==> src/rtl/spi_exp_pkg.sv <==
`timescale 1ns/1ps
`default_nettype none
// ============================================================================
// Package  : spi_exp_pkg
// Summary  : Shared constants, command-byte fields and FSM encoding for the
//            SPI IO-expander frame sequencer.
// Revision : 1.0 - initial release
// ============================================================================
package spi_exp_pkg;

  localparam int ADDR_W      = 4;
  localparam int DATA_W      = 8;

  localparam int CMD_RD_BIT  = 7;
  localparam int CMD_RSVD_HI = 6;
  localparam int CMD_RSVD_LO = 4;

  typedef logic [2:0] state_t;

  localparam state_t ST_IDLE    = 3'd0;
  localparam state_t ST_CMD     = 3'd1;
  localparam state_t ST_WR      = 3'd2;
  localparam state_t ST_RD_REQ  = 3'd3;
  localparam state_t ST_RD_WAIT = 3'd4;
  localparam state_t ST_RD_HOLD = 3'd5;
  localparam state_t ST_ERR     = 3'd6;

  function automatic logic cmd_rsvd_set(input logic [DATA_W-1:0] cmd);
    return |cmd[CMD_RSVD_HI:CMD_RSVD_LO];
  endfunction

endpackage
`default_nettype wire

==> src/rtl/spi_addr_counter.sv <==
`timescale 1ns/1ps
`default_nettype none
// ============================================================================
// Module   : spi_addr_counter
// Summary  : Loadable register-address counter; increments wrap modulo 2^ADDR_W.
// Revision : 1.0 - initial release
// ============================================================================
module spi_addr_counter #(
  parameter int ADDR_W = spi_exp_pkg::ADDR_W
) (
  input  logic              clk,
  input  logic              rst,
  input  logic              load,
  input  logic [ADDR_W-1:0] load_val,
  input  logic              inc,
  output logic [ADDR_W-1:0] count
);

  always_ff @(posedge clk) begin
    if (rst) begin
      count <= '0;
    end else if (load) begin
      count <= load_val;
    end else if (inc) begin
      count <= count + ADDR_W'(1);
    end
  end

endmodule
`default_nettype wire

==> src/rtl/spi_frame_controller.sv <==
`timescale 1ns/1ps
`default_nettype none
// ============================================================================
// Module   : spi_frame_controller
// Summary  : Decodes the SPI command byte and streams data bytes into or out
//            of the register file with an auto-incrementing address.
// Revision : 1.0 - initial release
// ============================================================================
module spi_frame_controller #(
  parameter int ADDR_W = spi_exp_pkg::ADDR_W,
  parameter int DATA_W = spi_exp_pkg::DATA_W
) (
  input  logic              clk,
  input  logic              rst,
  input  logic              cs_active,
  input  logic              rx_valid,
  input  logic [DATA_W-1:0] rx_data,
  output logic [ADDR_W-1:0] reg_addr,
  output logic              reg_we,
  output logic [DATA_W-1:0] reg_wdata,
  output logic              reg_re,
  input  logic [DATA_W-1:0] reg_rdata,
  output logic [DATA_W-1:0] tx_data,
  output logic              tx_load,
  output logic              busy,
  output logic              err
);

  import spi_exp_pkg::*;

  state_t            r_state;
  state_t            w_next_state;
  logic              r_cs_prev;
  logic              w_cs_rise;

  logic              r_we;
  logic [DATA_W-1:0] r_wdata;
  logic              r_re;
  logic [DATA_W-1:0] r_tx_data;
  logic              r_tx_load;
  logic              r_err;

  logic              w_we_nxt;
  logic              w_re_nxt;
  logic              w_load_nxt;
  logic              w_err_nxt;
  logic              w_addr_load;
  logic              w_addr_inc;
  logic [ADDR_W-1:0] w_addr;

  assign w_cs_rise = cs_active & ~r_cs_prev;

  spi_addr_counter #(
    .ADDR_W (ADDR_W)
  ) u_addr_counter (
    .clk      (clk),
    .rst      (rst),
    .load     (w_addr_load),
    .load_val (rx_data[ADDR_W-1:0]),
    .inc      (w_addr_inc),
    .count    (w_addr)
  );

  always_ff @(posedge clk) begin
    if (rst) begin
      r_state   <= ST_IDLE;
      r_cs_prev <= 1'b0;
    end else begin
      r_state   <= w_next_state;
      r_cs_prev <= cs_active;
    end
  end

  // A low chip-select overrides every state and any byte arriving with it.
  always_comb begin
    w_next_state = r_state;
    if (!cs_active) begin
      w_next_state = ST_IDLE;
    end else begin
      case (r_state)
        ST_IDLE:    if (w_cs_rise) w_next_state = ST_CMD;
        ST_CMD: begin
          if (rx_valid) begin
            if (cmd_rsvd_set(rx_data))   w_next_state = ST_ERR;
            else if (rx_data[CMD_RD_BIT]) w_next_state = ST_RD_REQ;
            else                          w_next_state = ST_WR;
          end
        end
        ST_WR:      w_next_state = ST_WR;
        ST_RD_REQ:  w_next_state = ST_RD_WAIT;
        ST_RD_WAIT: w_next_state = ST_RD_HOLD;
        ST_RD_HOLD: if (rx_valid) w_next_state = ST_RD_REQ;
        ST_ERR:     w_next_state = ST_ERR;
        default:    w_next_state = ST_IDLE;
      endcase
    end
  end

  // reg_re is raised on entry to RD_REQ, so reg_rdata is ready in RD_WAIT and
  // is captured into tx_data on the RD_WAIT edge. The write address advances
  // on the cycle the write strobe is presented.
  always_comb begin
    w_we_nxt    = 1'b0;
    w_re_nxt    = 1'b0;
    w_load_nxt  = 1'b0;
    w_addr_load = 1'b0;
    w_addr_inc  = r_we;
    w_err_nxt   = r_err;
    if (cs_active) begin
      case (r_state)
        ST_IDLE: if (w_cs_rise) w_err_nxt = 1'b0;
        ST_CMD: begin
          if (rx_valid) begin
            if (cmd_rsvd_set(rx_data)) begin
              w_err_nxt = 1'b1;
            end else begin
              w_addr_load = 1'b1;
              w_re_nxt    = rx_data[CMD_RD_BIT];
            end
          end
        end
        ST_WR:      w_we_nxt = rx_valid;
        ST_RD_REQ:  if (rx_valid) w_err_nxt = 1'b1;
        ST_RD_WAIT: begin
          w_load_nxt = 1'b1;
          w_addr_inc = 1'b1;
          if (rx_valid) w_err_nxt = 1'b1;
        end
        ST_RD_HOLD: w_re_nxt = rx_valid;
        default:    w_err_nxt = r_err;
      endcase
    end
  end

  always_ff @(posedge clk) begin
    if (rst) begin
      r_we      <= 1'b0;
      r_wdata   <= '0;
      r_re      <= 1'b0;
      r_tx_data <= '0;
      r_tx_load <= 1'b0;
      r_err     <= 1'b0;
    end else begin
      r_we      <= w_we_nxt;
      r_re      <= w_re_nxt;
      r_tx_load <= w_load_nxt;
      r_err     <= w_err_nxt;
      if (w_we_nxt)   r_wdata   <= rx_data;
      if (w_load_nxt) r_tx_data <= reg_rdata;
    end
  end

  assign reg_addr  = w_addr;
  assign reg_we    = r_we;
  assign reg_wdata = r_wdata;
  assign reg_re    = r_re;
  assign tx_data   = r_tx_data;
  assign tx_load   = r_tx_load;
  assign busy      = (r_state != ST_IDLE);
  assign err       = r_err;

endmodule
`default_nettype wire

==> config.mk <==
export PLATFORM = ihp-sg13g2
export DESIGN_NAME = spi_frame_controller
export DESIGN_NICKNAME = d
export VERILOG_FILES = /design/src/rtl/spi_exp_pkg.sv /design/src/rtl/spi_addr_counter.sv /design/src/rtl/spi_frame_controller.sv
export SDC_FILE = /design/constraint.sdc
export NUM_CORES = 1
export LEC_CHECK = 0
export BUFFER_PORTS_ARGS = -buffer_cell sg13g2_buf_2
export CAP_MARGIN = 40
export CORE_AREA = 24 24 102 105
export CTS_CLUSTER_SIZE = 4
export DETAILED_ROUTE_END_ITERATION = 16
export DIE_AREA = 0 0 126 129
export GPL_ROUTABILITY_DRIVEN = 0
export GPL_TIMING_DRIVEN = 0
export PLACE_DENSITY = 0.74
export SLEW_MARGIN = 25
export SYNTH_ARGS = -nofsm -noshare
export SYNTH_HDL_FRONTEND = slang
export SYNTH_SLANG_ARGS = --single-unit
export TNS_END_PERCENT = 10
==> constraint.sdc <==
create_clock -name clk -period 1.5 [get_ports clk]
set_input_delay 0.3 -clock clk [delete_from_list [all_inputs] [get_ports clk]]
set_output_delay 0.3 -clock clk [all_outputs]
set_load 0.05 [all_outputs]
# Word-level counts from Yosys, hierarchy flattened
# Cells that the tools add are included.
# classes
eq_ne	11
addsub	1
reduce_logical	9
mux	26
bitwise	3
# ops
cell	n
one-hot mux 3 bit (7 select lines)	1
two-way mux 1 bit	17
two-way mux 3 bit	4
equality test 3 bit (second input constant)	3
two-way mux 4 bit	2
!= test 2 bit (second input constant)	4
equality test 3 x 2 -> 1 bit (second input constant)	2
AND reduction 6 bit	1
nonzero test 3 bit	2
adder 4 x 1 -> 4 bit (second input constant)	1
OR reduction 2 bit	2
equality test 3 x 1 -> 1 bit (second input constant)	1
zero test 3 bit	1
one-hot mux 1 bit (3 select lines)	1
AND reduction 3 bit	1
OR reduction 3 bit	1
!= test 2 x 1 -> 1 bit (second input constant)	1
NOT 1 bit	2
one-hot mux 1 bit (2 select lines)	1
nonzero test 2 bit	1
AND 1 bit	1
# word_totals
inputBits	20
reg_bits	28
output_inout_bits	25
wordCells	59

# Depth between registers and ports, before layout
# logic_depth
depth_word	6
ltp_mapped	6
mapped_depth_nobuf	5

# By module
# From an unflattened synthesis, not the netlist that was laid out.
# hier_totals
hier_cells	143
area_unflattened_um2	2462.1
# by_module_without_submodules
module	cells_each	area_per_inst_um2	seq_area_each_um2	n_inst
spi_frame_controller	120	2084.7	1175.7	1
spi_addr_counter	23	377.4	196.0	1

# Worst setup path before layout
# OpenSTA, ideal clock, no wires.
# synth_path
path_type	input port to flip-flop
startpoint	in rx_data[4]
endpoint	reg u_addr_counter.count[0]
stages	5
setup_slack_ps	502
t_required_ps	1384
arrival_ps	882
setup_time_ps	116
n_path_buf	1
path_cell_list	or3_1 or3_1 buf_4 mux2_1 and2_1
# synth_between
elab_chain_len	6
word_cells_on_any_way	7
classes_between	5 x mux; 2 x reduce/logical
# synth_lines
item	line_no	source
start: declaration	spi_frame_controller.sv:17	input logic [DATA_W-1:0] rx_data,
OR reduction 3 bit *	spi_exp_pkg.sv:29	return |cmd[CMD_RSVD_HI:CMD_RSVD_LO];
two-way mux 1 bit *	spi_frame_controller.sv:114	if (cmd_rsvd_set(rx_data)) begin
two-way mux 1 bit *	spi_frame_controller.sv:113	if (rx_valid) begin
two-way mux 1 bit *	spi_frame_controller.sv:110	case (r_state)
two-way mux 1 bit *	spi_frame_controller.sv:109	if (cs_active) begin
two-way mux 4 bit / nonzero test 2 bit (equally long branches)	n/a	
end signal: assignment	spi_addr_counter.sv:23	count <= load_val;
end signal: assignment	spi_addr_counter.sv:25	count <= count + ADDR_W'(1);
end: declaration	spi_addr_counter.sv:16	output logic [ADDR_W-1:0] count
# Every way passes the cells marked *; elsewhere a longest branch is shown, timed or not.
# A chain may end at the register's enable or synchronous reset.

# Worst setup path after layout
# layout_path
startpoint	reg r_state[2]
endpoint	reg u_addr_counter.count[0]
# layout_between
elab_chain_len	4
word_cells_on_any_way	8
classes_between	2 x eq/ne; 5 x mux; 1 x reduce/logical
# layout_lines
item	line_no	source
start: declaration	spi_frame_controller.sv:31	state_t r_state;
start signal: assignment	spi_frame_controller.sv:69	r_state <= w_next_state;
equality test 3 x 1 -> 1 bit / equality test 3 bit (equally long branches)	spi_frame_controller.sv:110	
two-way mux 1 bit	spi_frame_controller.sv:110	
two-way mux 1 bit	spi_frame_controller.sv:109	
two-way mux 4 bit / nonzero test 2 bit (equally long branches)	n/a	
# Several ways; a longest one is shown, not always the timed one.

==> flow_summary.toml <==
[sta]
max-slew-margin-rel_pct = 92.24
final.setup_skew_ns = 0.001430
finalCritPeriodShare_pct = 82.48
hold_viol = 0
max_freq_mhz = 808.3
rsz0062_at_grt = "no"
finalSetupViolations = 0
setup_tns_ns = 0
tightest_slew_ns = 0.1945
slew_viol_final = 0
drv_fanout = 0
fin_crit_ns = 1.237

[detailed_routing]
vias_per_cell = 5.241
drt_first_iter_violations = 67
vias = 1132
dr.pass1.iters = 4
wl_per_cell_um = 23.30
drc = 0
wirelength_mm = 5.032
antenna_left = 0

[grt]
busiest_layer = "Metal2"
gr-total-overflow = 0
grt_pass1_wl_mm = 7.812
use_metal3_pct = 7.987
grt_use_metal2_pct = 10.27
grt_max_degree = 9
antenna_found_initial = 0
grtUsagemetal4_pct = 0
grt_pass1_vias = 1207
grt_util_all_layers_pct = 4.499

[die]
core_mm2 = 0.005879
initial_core_util_pct = 40.46
pin_count = 45
die_w_um = 126
die_h_um = 129
n_tap_cell = 0
std_cell_rows = 20
dieArea_mm2 = 0.01625

[pwr]
p_leak_uw = 0.1879
p_clk_share_pct = 20.0
swShare_pct = 15.11
peakVddDrop_v = 0.003182
p_comb_share_pct = 6.1
p_int_uw = 1171
switching_power_uw = 208.6
power_uw = 1380
powerDensity_mw_per_mm2 = 449.0
seqPwrFrac_pct = 73.9

[setup_path]
end_kind = "flip-flop"
crit_path_max_fanout = 8
worst-r2r-setup-slack_ns = 0.26
criticalPathCategory = "reg -> reg"
start_kind = "flip-flop"
critPathRequiredTime_ns = 1.59
crit_arrival_ns = 1.33

[clock_tree]
cts_max_level = 2
cts_root_buf = "buf_4"
cts_hold_buf = 0
cts.clk_slew.worst_paths_ns = 0.05
cts_setup_buffers = 0
clk-insertion-delay-late_ns = 0.20
cts.sinks = 28
clockBufferDepth = 2
cts_buffers = 5
cts_tree = "built"
cts_resized = 0

[yosys]
yosys.area.top_type_share_pct = 57.67
yosysWarningCount = 1
synth-compound-area-share_pct = 14.95
synth_area_mm2 = 0.002379
synth_seq_cells = 28
yosys.area_share.simple_pct = 19.76
syn_inst = 136
synth_comb_area_leader = "simple AND/OR/NAND/NOR gates"
yosysTopAreaCell = "dfrbpq_1"
synth_area_leaders = "dfrbpq_1 (58%), a21oi_1 (8.8%), nand2_1 (7.9%)"
synthXorXnorAreaFrac_pct = 2.441
yosysSeqAreaShare_pct = 57.67
synthMuxAreaShare_pct = 0.7628
ys.flop_type = "dfrbpq_1"
synth_cell_types = 28
avgSynthCellArea_um2 = 17.49

[final_layout]
nets = 238
mostFrequentLayoutCell = "buf_2"
antennaDiodeCount = 0
utilization_pct = 52.28
drive_gt1_share_pct = 25.46
syn_to_final_growth_pct = 29.21
final_cell_mix = "buf_2 (44), dfrbpq_1 (28), tiehi (28)"

[outcome]
status = "complete, no violations"

[placed_design]
numPortBuffers = 43
dp_hpwl_mm = 4.194

[run]
drv_cap = 0

[min_path]
hp-class = "in -> reg"
state kept, by name (all words and copies together) (netlist names):
register              cells
reg_wdata                 8
tx_data                   8
u_addr_counter.count      4
r_state                   3
err                       1
r_cs_prev                 1
reg_re                    1
reg_we                    1
tx_load                   1
power groups by stage:
stage | Combinational [uW] | Clock, uW | Sequential (uW)
2_1_floorplan | 42.3 | 0 | 1040
3_3_place_gp | 79.6 | 0 | 1030
3_5_place_dp | 82.6 | 0 | 1030
4_1_cts | 82.8 | 286 | 1020
5_1_grt | 92.8 | 310 | 1020
6_report | 83.7 | 276 | 1020
critical path: stages, from the launching register on:
cell and delay, ns:
dfrbpq_1 0.27, nand2b_2 0.14, buf_8 0.07, buf_1 0.17, or3_1 0.13, buf_4 0.11, mux2_1 0.16, and2_1 0.07
metal layers:
metal / wire length, um / share of wire, %
Metal2: 2410 / 48
Metal3: 2609 / 52
Metal4: 12 / 0.24
Metal5: 0 / 0
area by class of cell:
class                   count  area [um^2]
fillers                   344         2805
flip-flops and latches     28         1372
multi-input cells          97        901.8
repair buffers             48        426.4
tie cells                  28        203.2
plain buffers               6        76.20
clock buffers               5        72.58
inverters                   4        21.77
logic make-up after synthesis:
family                    Yosys count
buffers and inverters              10
AOI/OAI and AO/OA                  38
muxes                               1
xor gates and xnor gates            4
other                               1
and+or+nand+nor                    54
DFF                                28
synth_stat cells (2+ instances only):
| master | count |
|---|---|
| a21oi_1 | 23 |
| and2_1 | 3 |
| buf_1 | 2 |
| buf_4 | 2 |
| dfrbpq_1 | 28 |
| inv_1 | 4 |
| nand2_1 | 26 |
| nand2b_1 | 3 |
| nand3b_1 | 3 |
| nor2_1 | 4 |
| nor2_2 | 2 |
| nor2b_1 | 2 |
| nor3_1 | 4 |
| nor4_1 | 2 |
| o21ai_1 | 12 |
| or3_1 | 2 |
| xnor2_1 | 3 |
stage by stage:
stage,hold slack [ns],setup WS (ns),instances,area [um^2]
after floorplan,0.3098,0.5021,163,2575
after global placement,0.2883,0.3745,206,2965
after detailed placement,0.2918,0.2277,211,3001
after CTS,0.2263,0.2791,216,3074
after global routing,0.2266,0.1941,216,3074
final,0.2356,0.2629,216,3074
final timing paths:
check / startpoint / to / cells after the start
max: r_state[2] / u_addr_counter.count[0] / 7
min reg2reg: tx_data[0] / tx_data[0] / 2
max reg2reg: r_state[2] / u_addr_counter.count[0] / 7
min: rst / reg_wdata[0] / 2
No activity file was read; power rests on OpenSTA's default activity.
